`config.mk`:
```
export PLATFORM = asap7
export DESIGN_NAME = glb_pe_bus_receiver_flat
export DESIGN_NICKNAME = d
export VERILOG_FILES = /design/src/rtl/glb_bus_pkg.sv /design/src/rtl/glb_pe_bus_receiver_if.sv /design/src/rtl/glb_sync_fifo.sv /design/src/rtl/glb_pe_bus_receiver.sv /design/src/flat_wrapper.sv
export SDC_FILE = /design/constraint.sdc
export NUM_CORES = 1
export LEC_CHECK = 0
export BUFFER_PORTS_ARGS = -buffer_cell BUFx2_ASAP7_75t_R
export CORE_ASPECT_RATIO = 0.9
export CORE_UTILIZATION = 54
export CORNER = TC
export DETAILED_ROUTE_END_ITERATION = 8
export GPL_TIMING_DRIVEN = 0
export PLACE_DENSITY_LB_ADDON = 0.1
export SKIP_CTS_REPAIR_TIMING = 1
export SLEW_MARGIN = 0
export SYNTH_ARGS = -nofsm -noshare
export SYNTH_HDL_FRONTEND = slang
export SYNTH_SLANG_ARGS = --single-unit
export TNS_END_PERCENT = 30
```
`constraint.sdc`:
```
# times in ps, capacitances in fF
create_clock -name clk -period 270 [get_ports clk]
set_input_delay 40.5 -clock clk [delete_from_list [all_inputs] [get_ports clk]]
set_output_delay 40.5 -clock clk [all_outputs]
set_load 3 [all_outputs]
```
`src/rtl/glb_bus_pkg.sv`:
```
// Shared GLB-to-PE bus definitions, used by the receiver, the GLB transmitter and the PE models.
package glb_bus_pkg;

  typedef enum logic [1:0] {BT_IFMAP, BT_FLTR, BT_PSUM, BT_RSVD} bus_type_e;

  function automatic int id_width(input int num_col);
    return $clog2(num_col);
  endfunction

endpackage

```
`src/rtl/glb_pe_bus_receiver_if.sv`:
```
// GLB-to-PE shared bus: the transmitter drives the word, each PE receiver answers with READY.
interface glb_pe_bus_receiver_if
  import glb_bus_pkg::*;
#(
  parameter int DATA_WIDTH = 16,
  parameter int NUM_COL    = 4
);
  localparam int IDW = id_width(NUM_COL);

  logic                    bus_valid;
  logic [IDW-1:0]          bus_tag;
  logic [1:0]              bus_type;
  logic [2*DATA_WIDTH-1:0] bus_data;
  logic                    bus_ready;

  modport master (output bus_valid, bus_tag, bus_type, bus_data, input bus_ready);
  modport slave  (input bus_valid, bus_tag, bus_type, bus_data, output bus_ready);
endinterface

```
`src/rtl/glb_sync_fifo.sv`:
```
// First-word-fall-through sync FIFO; full/empty come from the registered count only.
module glb_sync_fifo #(
  parameter int WIDTH = 16,
  parameter int DEPTH = 4
) (
  input  logic             clk,
  input  logic             rst,
  input  logic             push,
  input  logic [WIDTH-1:0] push_data,
  output logic             full,
  input  logic             pop,
  output logic [WIDTH-1:0] pop_data,
  output logic             empty
);
  localparam int AW = $clog2(DEPTH);

  logic [DEPTH-1:0][WIDTH-1:0] r_mem;
  logic [AW-1:0]               r_wr, r_rd;
  logic [AW:0]                 r_cnt;
  logic                        w_push, w_pop;

  assign full     = (r_cnt == (AW+1)'(DEPTH));
  assign empty    = (r_cnt == '0);
  assign w_push   = push && !full;
  assign w_pop    = pop && !empty;
  assign pop_data = r_mem[r_rd];

  // storage is cleared on reset so pop_data is never X while empty
  always_ff @(posedge clk) begin
    if (rst) begin
      r_mem <= '0;
      r_wr  <= '0;
      r_rd  <= '0;
      r_cnt <= '0;
    end else begin
      if (w_push) begin
        r_mem[r_wr] <= push_data;
        r_wr        <= r_wr + AW'(1);
      end
      if (w_pop) r_rd <= r_rd + AW'(1);
      case ({w_push, w_pop})
        2'b10:   r_cnt <= r_cnt + (AW+1)'(1);
        2'b01:   r_cnt <= r_cnt - (AW+1)'(1);
        default: r_cnt <= r_cnt;
      endcase
    end
  end
endmodule

```
`src/rtl/glb_pe_bus_receiver.sv`:
```
// Per-PE bus receiver: claims words tagged with this column ID and routes them by type into three FIFOs.
module glb_pe_bus_receiver
  import glb_bus_pkg::*;
#(
  parameter int DATA_WIDTH = 16,
  parameter int NUM_COL    = 4,
  parameter int FIFO_DEPTH = 4,
  parameter int CNT_WIDTH  = 16,
  localparam int IDW       = id_width(NUM_COL)
) (
  input  logic                    clk,
  input  logic                    rst,
  input  logic                    cfg_id_we,
  input  logic [IDW-1:0]          cfg_id,
  glb_pe_bus_receiver_if.slave    bus,
  output logic                    ifmap_valid,
  input  logic                    ifmap_ready,
  output logic [DATA_WIDTH-1:0]   ifmap_data,
  output logic                    fltr_valid,
  input  logic                    fltr_ready,
  output logic [DATA_WIDTH-1:0]   fltr_data,
  output logic                    psum_valid,
  input  logic                    psum_ready,
  output logic [2*DATA_WIDTH-1:0] psum_data,
  output logic [IDW-1:0]          id_q,
  output logic [CNT_WIDTH-1:0]    acc_cnt,
  output logic                    err_type
);
  logic [IDW-1:0]       r_id;
  logic [CNT_WIDTH-1:0] r_cnt;
  logic                 r_err;
  bus_type_e            w_type;
  logic                 w_match, w_hit, w_ready, w_accept, w_sel_full;
  logic                 w_if_full, w_fl_full, w_ps_full;
  logic                 w_if_empty, w_fl_empty, w_ps_empty;

  assign w_type  = bus_type_e'(bus.bus_type);
  assign w_match = (bus.bus_tag == r_id);
  assign w_hit   = bus.bus_valid && w_match;

  always_comb begin
    w_sel_full = 1'b0;
    case (w_type)
      BT_IFMAP: w_sel_full = w_if_full;
      BT_FLTR:  w_sel_full = w_fl_full;
      BT_PSUM:  w_sel_full = w_ps_full;
      default:  w_sel_full = 1'b0;
    endcase
  end

  // READY ignores bus_valid: foreign tags and reserved types always pass
  assign w_ready       = !w_match || (w_type == BT_RSVD) || !w_sel_full;
  assign bus.bus_ready = w_ready;
  assign w_accept      = w_hit && w_ready && (w_type != BT_RSVD);

  always_ff @(posedge clk) begin
    if (rst) begin
      r_id  <= '0;
      r_cnt <= '0;
      r_err <= 1'b0;
    end else begin
      if (cfg_id_we) r_id <= cfg_id;
      if (w_accept)  r_cnt <= r_cnt + CNT_WIDTH'(1);
      if (w_hit && (w_type == BT_RSVD)) r_err <= 1'b1;
    end
  end

  glb_sync_fifo #(.WIDTH(DATA_WIDTH), .DEPTH(FIFO_DEPTH)) u_ifmap (
    .clk(clk), .rst(rst),
    .push(w_accept && (w_type == BT_IFMAP)), .push_data(bus.bus_data[DATA_WIDTH-1:0]), .full(w_if_full),
    .pop(ifmap_ready), .pop_data(ifmap_data), .empty(w_if_empty)
  );

  glb_sync_fifo #(.WIDTH(DATA_WIDTH), .DEPTH(FIFO_DEPTH)) u_fltr (
    .clk(clk), .rst(rst),
    .push(w_accept && (w_type == BT_FLTR)), .push_data(bus.bus_data[DATA_WIDTH-1:0]), .full(w_fl_full),
    .pop(fltr_ready), .pop_data(fltr_data), .empty(w_fl_empty)
  );

  glb_sync_fifo #(.WIDTH(2*DATA_WIDTH), .DEPTH(FIFO_DEPTH)) u_psum (
    .clk(clk), .rst(rst),
    .push(w_accept && (w_type == BT_PSUM)), .push_data(bus.bus_data), .full(w_ps_full),
    .pop(psum_ready), .pop_data(psum_data), .empty(w_ps_empty)
  );

  assign ifmap_valid = !w_if_empty;
  assign fltr_valid  = !w_fl_empty;
  assign psum_valid  = !w_ps_empty;
  assign id_q        = r_id;
  assign acc_cnt     = r_cnt;
  assign err_type    = r_err;
endmodule

```
`src/flat_wrapper.sv`:
```
// flat-port wrapper written by rule: the top's interface ports become plain ports
module glb_pe_bus_receiver_flat import glb_bus_pkg::*;
#(
  parameter int DATA_WIDTH = 16,
  parameter int NUM_COL    = 4,
  parameter int FIFO_DEPTH = 4,
  parameter int CNT_WIDTH  = 16,
  localparam int IDW       = id_width(NUM_COL)
)
  (clk, rst, cfg_id_we, cfg_id, ifmap_valid, ifmap_ready, ifmap_data, fltr_valid, fltr_ready, fltr_data, psum_valid, psum_ready, psum_data, id_q, acc_cnt, err_type, bus_bus_valid, bus_bus_tag, bus_bus_type, bus_bus_data, bus_bus_ready);
  glb_pe_bus_receiver_if #(.DATA_WIDTH(DATA_WIDTH), .NUM_COL(NUM_COL)) bus_i ();
  input  logic clk;
  input  logic rst;
  input  logic cfg_id_we;
  input  logic [IDW-1:0] cfg_id;
  output logic ifmap_valid;
  input  logic ifmap_ready;
  output logic [DATA_WIDTH-1:0] ifmap_data;
  output logic fltr_valid;
  input  logic fltr_ready;
  output logic [DATA_WIDTH-1:0] fltr_data;
  output logic psum_valid;
  input  logic psum_ready;
  output logic [2*DATA_WIDTH-1:0] psum_data;
  output logic [IDW-1:0] id_q;
  output logic [CNT_WIDTH-1:0] acc_cnt;
  output logic err_type;
  input wire logic [$bits(bus_i.bus_valid)-1:0] bus_bus_valid;
  input wire logic [$bits(bus_i.bus_tag)-1:0] bus_bus_tag;
  input wire logic [$bits(bus_i.bus_type)-1:0] bus_bus_type;
  input wire logic [$bits(bus_i.bus_data)-1:0] bus_bus_data;
  output wire logic [$bits(bus_i.bus_ready)-1:0] bus_bus_ready;
  assign bus_i.bus_valid = bus_bus_valid;
  assign bus_i.bus_tag = bus_bus_tag;
  assign bus_i.bus_type = bus_bus_type;
  assign bus_i.bus_data = bus_bus_data;
  assign bus_bus_ready = bus_i.bus_ready;
  glb_pe_bus_receiver #(.DATA_WIDTH(DATA_WIDTH), .NUM_COL(NUM_COL), .FIFO_DEPTH(FIFO_DEPTH), .CNT_WIDTH(CNT_WIDTH)) u_core (.clk(clk), .rst(rst), .cfg_id_we(cfg_id_we), .cfg_id(cfg_id), .bus(bus_i), .ifmap_valid(ifmap_valid), .ifmap_ready(ifmap_ready), .ifmap_data(ifmap_data), .fltr_valid(fltr_valid), .fltr_ready(fltr_ready), .fltr_data(fltr_data), .psum_valid(psum_valid), .psum_ready(psum_ready), .psum_data(psum_data), .id_q(id_q), .acc_cnt(acc_cnt), .err_type(err_type));
endmodule
```
==> results.toml, run 1 <==
[global_route]
grt_pass1_wl_um = 7280
grt_usage_pct = 12.2
grt_max_degree = 12
grt_pass1_vias = 13500
overflow = 0

[floorplanning]
die_h_um = 20.5
start_util_pct = 54.7
std_cell_rows = 68
fp.coreArea_um2 = 377
die-area_um2 = 464
io_pins = 132
die_w_um = 22.6

[power]
max-vdd-ir-drop_v = 0.00357
p_per_area_nw_per_um2 = 10900
total_power_uw = 2760
leakagePower_uw = 0.307

[yosys]
syn-num-nets = 1601
ys_seq_area_share_pct = 41.9
synthCells = 1556
yosys-top-cells-count = "335 x NAND2x1, 323 x OA211x2, 296 x DFFHQNx1"
yosys_register_bits = 296
async_reset_ff_share_pct = 0
synth_cell_types = 32
synth_most_common_cell = "NAND2x1"
synth.area.top_cells = "DFFHQNx1 42%, OA211x2 18%, NAND2x1 14%"
yosysWarnings = 1
synth_area_per_cell_um2 = 0.132
synthFlopType = "DFFHQNx1"
syn_area_um2 = 206
yosysTopAreaCell = "DFFHQNx1"
synth_top_area_share_pct = 41.9

[finish]
multi_input_area_um2 = 106
post-route-util_pct = 67.5
final_nets = 1920
syn2layout_area_growth_pct = 23.4
drive_gt1_share_pct = 52.7
fill_cells = 1956
regArea_um2 = 86.4
diodes = 0

[cts]
root_buffer = "BUFx4"
clock_path_buffers = 3
insertion_delay_ps = 95
cts_tree = "done"
cts_buffers = 37
cts_max_level = 2
clk_pin_slew_ps = 16
cts_num_sinks = 296

[sta]
tightest_slew_ps = 66.3
max-slew-margin-rel_pct = 79.3
finalHoldViolCount = 0
max_freq_mhz = 2710
setup_viol = 350
rsz0062_at_grt = "yes"
tns_ps = -18565
finalCritPeriodShare_pct = 137
finalCriticalPeriod_ps = 369
skew_ps = 6.64
final-max-slew-violation-count = 0
fin_ws_ps = -98.8

[routing]
dr.pass1.iters = 4
wl_um = 5130
dr.first_iter.drc_count = 397
vias = 16200
wl_per_cell_um = 2.52
avgViaCountPerCell = 7.95
drc = 0
route.m4.wl_um = 601
m3_length_um = 2370
wl_m2_um = 2030
ant_nets = 0

[worst_hold_path]
holdCritPathClass = "primary input to register"

[setup_path]
cp-start-kind = "register"
crit_slowest_cell = "DFFHQNx1"
arrival_ps = 328
worstPathMaxFanout = 5
endpoint_kind = "output port"
path_class = "register to output port"
path_cells = "INVx1 -> OR5x1 -> NAND3x2 -> BUFx6f -> NAND2x2 -> BUFx6f"
crit_top_cell = "BUFx6f"
cpPeakStageDelay_ps = 65
worstPathRequired_ps = 230

[placed_design]
dpl_worst_slack_ps = -55.7
port_buffers = 130
routabilityCongestion = 0.591
dp_hpwl_um = 3400

[run]
drv_cap = 0

[run_status]
violations = "negative setup slack"
status = "finished, violations left"
[cell type report]
class	count	share of cell area [%]
clock inverter	1	0.0459
timing repair buffer	280	9.92
sequential	296	34.0
buffer	145	7.48
clock buffer	60	3.42
inverter	107	1.97
multi-input combinational	1008	41.6
tap	136	1.56
[final timing paths]
check | depth (start not counted) | from | to | slack, ps
min reg2reg | 1 | u_core.acc_cnt[6] | u_core.acc_cnt[6] | 63
min | 4 | rst | u_core.u_ifmap.r_wr[1] | 6
max reg2reg | 9 | u_core.u_psum.r_cnt[0] | u_core.u_psum.r_mem[79] | -71
max | 6 | u_core.u_psum.r_cnt[0] | bus_bus_ready | -99
[per-layer routing]
| layer | GRT usage, % | vias up | share of wire, % |
|---|---|---|---|
| M7 | 0 | - | 0 |
| M6 | 0 | 0 | 0 |
| M5 | 2.33 | 0 | 2.5 |
| M4 | 2.91 | 149 | 12 |
| M3 | 22.6 | 1159 | 46 |
| M2 | 31.7 | 8877 | 40 |
| M1 | - | 5987 | - |
[through the flow]
stage / hold WS, ps / std cells / cell area, um2
after floorplan: 56.6 / 1556 / 209
after global placement: 62.6 / 1822 / 222
after detailed placement: 62.3 / 1822 / 222
after CTS: -32.6 / 1883 / 231
after global routing: 1.82 / 2033 / 254
final: 5.55 / 2033 / 254
[registers in the layout, summed over array words and instances (netlist names)]
signal	count
u_core.u_psum.r_cnt	3
u_core.acc_cnt	16
u_core.u_ifmap.r_rd	2
u_core.err_type	1
u_core.u_psum.r_mem	128
u_core.u_fltr.r_rd	2
u_core.u_fltr.r_mem	64
u_core.u_psum.r_wr	2
u_core.u_fltr.r_wr	2
u_core.u_ifmap.r_wr	2
u_core.u_ifmap.r_cnt	3
u_core.u_ifmap.r_mem	64
u_core.u_psum.r_rd	2
u_core.id_q	2
u_core.u_fltr.r_cnt	3
[cells in the final DEF (no fill, tap or decap), types with 2 or more instances in the layout]
master	instances
OR5x1	5
AOI221x1	2
NAND2x1	285
BUFx6f	64
BUFx3	121
AOI21x1	3
INVx6	2
DFFHQNx1	291
OA21x2	4
BUFx12f	34
OR2x2	71
BUFx8	32
AO21x1	72
XNOR2x2	14
BUFx4f	20
AND4x1	3
NAND2x2	53
INVx1	100
OR3x1	15
OR4x1	13
BUFx10	3
AOI211x1	2
XOR2x1	2
OR3x2	3
BUFx2	205
INVx3	3
AND3x2	3
OAI21x1	75
OA211x2	323
NOR2x1	7
BUFx4	6
DFFHQNx2	5
AND2x2	22
OR4x2	6
AND3x1	20
[logic make-up (layout without fill, tap and decap cells)]
| logic type | after synthesis | after routing | synth area share, % |
|---|---|---|---|
| buffers and inverters | 252 | 593 | 8.30 |
| AND/OR/NAND/NOR | 510 | 510 | 22.2 |
| XOR/XNOR | 17 | 17 | 1.34 |
| AO/OA/AOI/OAI | 481 | 481 | 26.3 |
| flip-flops | 296 | 296 | 41.9 |
[where the power goes]
| part | internal, uW | switching (uW) | leakage [uW] |
|---|---|---|---|
| registers | 1320 | 14.5 | 0.0651 |
| clock network | 591 | 472 | 0.0115 |
| logic | 180 | 182 | 0.231 |
| total | 2100 | 669 | 0.307 |
[critical path: cells and delay by family, from the launching register on]
kind | cells | cell delay [ps]
buffers and inverters | 3 | 60
flip-flops | 1 | 65
AND/OR/NAND/NOR | 3 | 104
Note: power is estimated with default switching activity, not from simulation.
==> run 2, diff against run 1 <==
--- a/config.mk
+++ b/config.mk
@@ -9,6 +9,7 @@
 export CORE_ASPECT_RATIO = 0.9
 export CORE_UTILIZATION = 54
 export CORNER = TC
+export CTS_BUF_LIST = BUFx16f_ASAP7_75t_R
 export DETAILED_ROUTE_END_ITERATION = 8
 export GPL_TIMING_DRIVEN = 0
 export PLACE_DENSITY_LB_ADDON = 0.1
==> run 2 against run 1 <==
The run still ends with negative setup slack unresolved. Worst hold slack got worse by 1.8 ps. Highest routed layer unchanged. Critical path depth increased by 3. Largest cell class unchanged. Total power decreased by 2.4%. Clock power about the same. Clock skew decreased by 0.26 ps. Routed wire length decreased by 3.7%.
==> results.toml, run 2 (same netlist as run 1, synthesis figures left out) <==
[run_status]
status = "finished, violations left"
violations = "negative setup slack"

[finish]
drive_gt1_share_pct = 49.4
final_cells = 1922
largest-register = "u_core.u_psum.r_mem"
syn2layout_area_growth_pct = 19.9
largest_reg_flops = 128
post-route-util_pct = 65.6
diodes = 0
final_cell_mix = "323 x OA211x2, 293 x DFFHQNx1, 282 x NAND2x1, 122 x BUFx2, 118 x BUFx3"
final_nets = 1820
layout_commonest_cell = "OA211x2"
fill_cells = 1946
largestRegisters = "u_core.u_psum.r_mem (128), u_core.u_fltr.r_mem (64), u_core.u_ifmap.r_mem (64)"

[floorplanning]
std_cell_rows = 68
fp.coreArea_um2 = 377
die_h_um = 20.5
die-area_um2 = 464
io_pins = 132
start_util_pct = 54.7
die_w_um = 22.6

[sta]
finalHoldViolCount = 0
max_freq_mhz = 2880
tns_ps = -16572
tightest_slew_ps = 67.3
finalCritPeriodShare_pct = 129
setup_viol = 350
finalCriticalPeriod_ps = 347
rsz0062_at_grt = "yes"
final-max-slew-violation-count = 0
max-slew-margin-rel_pct = 79.0
fin_ws_ps = -77.3
skew_ps = 6.37

[routing]
m3_length_um = 2280
vias = 15400
drc = 0
dr.first_iter.drc_count = 414
route.m4.wl_um = 493
dr.pass1.iters = 4
wl_per_cell_um = 2.57
wl_um = 4940
ant_nets = 0
avgViaCountPerCell = 8.02
wl_m2_um = 2040

[global_route]
overflow = 0
grt_max_degree = 24
grt_usage_pct = 11.9
grt_pass1_vias = 13300
grt_pass1_wl_um = 7180

[setup_path]
worstPathMaxFanout = 8
path_class = "register to register"
arrival_ps = 411
worstPathRequired_ps = 333
endpoint_kind = "register"
cp-start-kind = "register"

[placed_design]
routabilityCongestion = 0.591
dp_hpwl_um = 3400
dpl.cell_count = 1822
port_buffers = 130

[cts]
cts_num_sinks = 296
cts_max_level = 1
clk_pin_slew_ps = 17
cts_tree = "done"
clock_path_buffers = 3
insertion_delay_ps = 72
cts_buffers = 18
root_buffer = "BUFx16f"

[run]
drv_cap = 0

[worst_hold_path]
holdCritPathClass = "primary input to register"

[power]
p_per_area_nw_per_um2 = 10900
max-vdd-ir-drop_v = 0.00609
leakagePower_uw = 0.301
## run 2: cell types whose count changed in the layout (fill, tap and decap cells not counted), moves of 3 or more
cell,before,now
BUFx2,205,122
BUFx3,121,118
BUFx16f,0,21
NAND2x1,285,282
INVx1,100,105
INVx2,1,5
BUFx10,3,0
BUFx6f,64,59
NAND2x2,53,56
BUFx4f,20,9
BUFx4,6,1
BUFx8,32,0
## run 2: through the flow
step	total power [uW]	setup slack, ps	cell area (um2)	hold WS [ps]
global route	2750	-85.2	247	0.290
global placement	1630	-54.4	222	62.6
finish	2700	-77.3	247	3.79
detailed placement	1630	-55.7	222	62.3
CTS	2620	-111	230	-10.7
floorplan	1560	-27.6	209	56.6
## run 2: cell type report
class | count | area, um2 | share of cell area [%]
multi-input cells | 1008 | 106 | 42.9
flip-flops and latches | 296 | 86.4 | 35.0
plain buffers | 145 | 19.1 | 7.72
repair buffers | 199 | 19.1 | 7.72
clock buffers | 21 | 6.74 | 2.73
inverters | 107 | 4.97 | 2.01
well taps | 136 | 3.97 | 1.61
clock inverters | 10 | 0.860 | 0.348
## run 2: where the power goes
group	leakage (uW)	internal, uW	switching [uW]
sequential	0.0650	1320	14.5
combinational	0.224	161	174
clock	0.0114	548	479
## run 2: layer usage
metal | up-vias | share of wire [%] | track usage [%]
M6 | 0 | 0 | 0
M3 | 982 | 46 | 22.6
M1 | 5776 | - | -
M4 | 128 | 10 | 2.33
M5 | 0 | 2.4 | 2.05
M7 | - | 0 | 0
M2 | 8532 | 41 | 31.3
## run 2: worst max-delay path, stage by stage (launching register included)
cell	delay [ps]
DFFHQNx1	65
INVx1	17
OR5x1	63
NAND3x2	33
BUFx3	24
OR4x1	24
BUFx6f	30
BUFx12f	26
NAND2x2	9
OA211x2	34
## run 2: path summary, 6_finish.rpt
kind / slack, ps / cells after the start / startpoint / endpoint
worst max-delay path: -77 / 9 / u_core.u_psum.r_cnt[0] / u_core.u_psum.r_mem[79]
worst max register to register: -77 / 9 / u_core.u_psum.r_cnt[0] / u_core.u_psum.r_mem[79]
worst min register to register: 63 / 1 / u_core.acc_cnt[6] / u_core.acc_cnt[6]
worst min-delay path: 4 / 3 / psum_ready / u_core.u_psum.r_cnt[2]
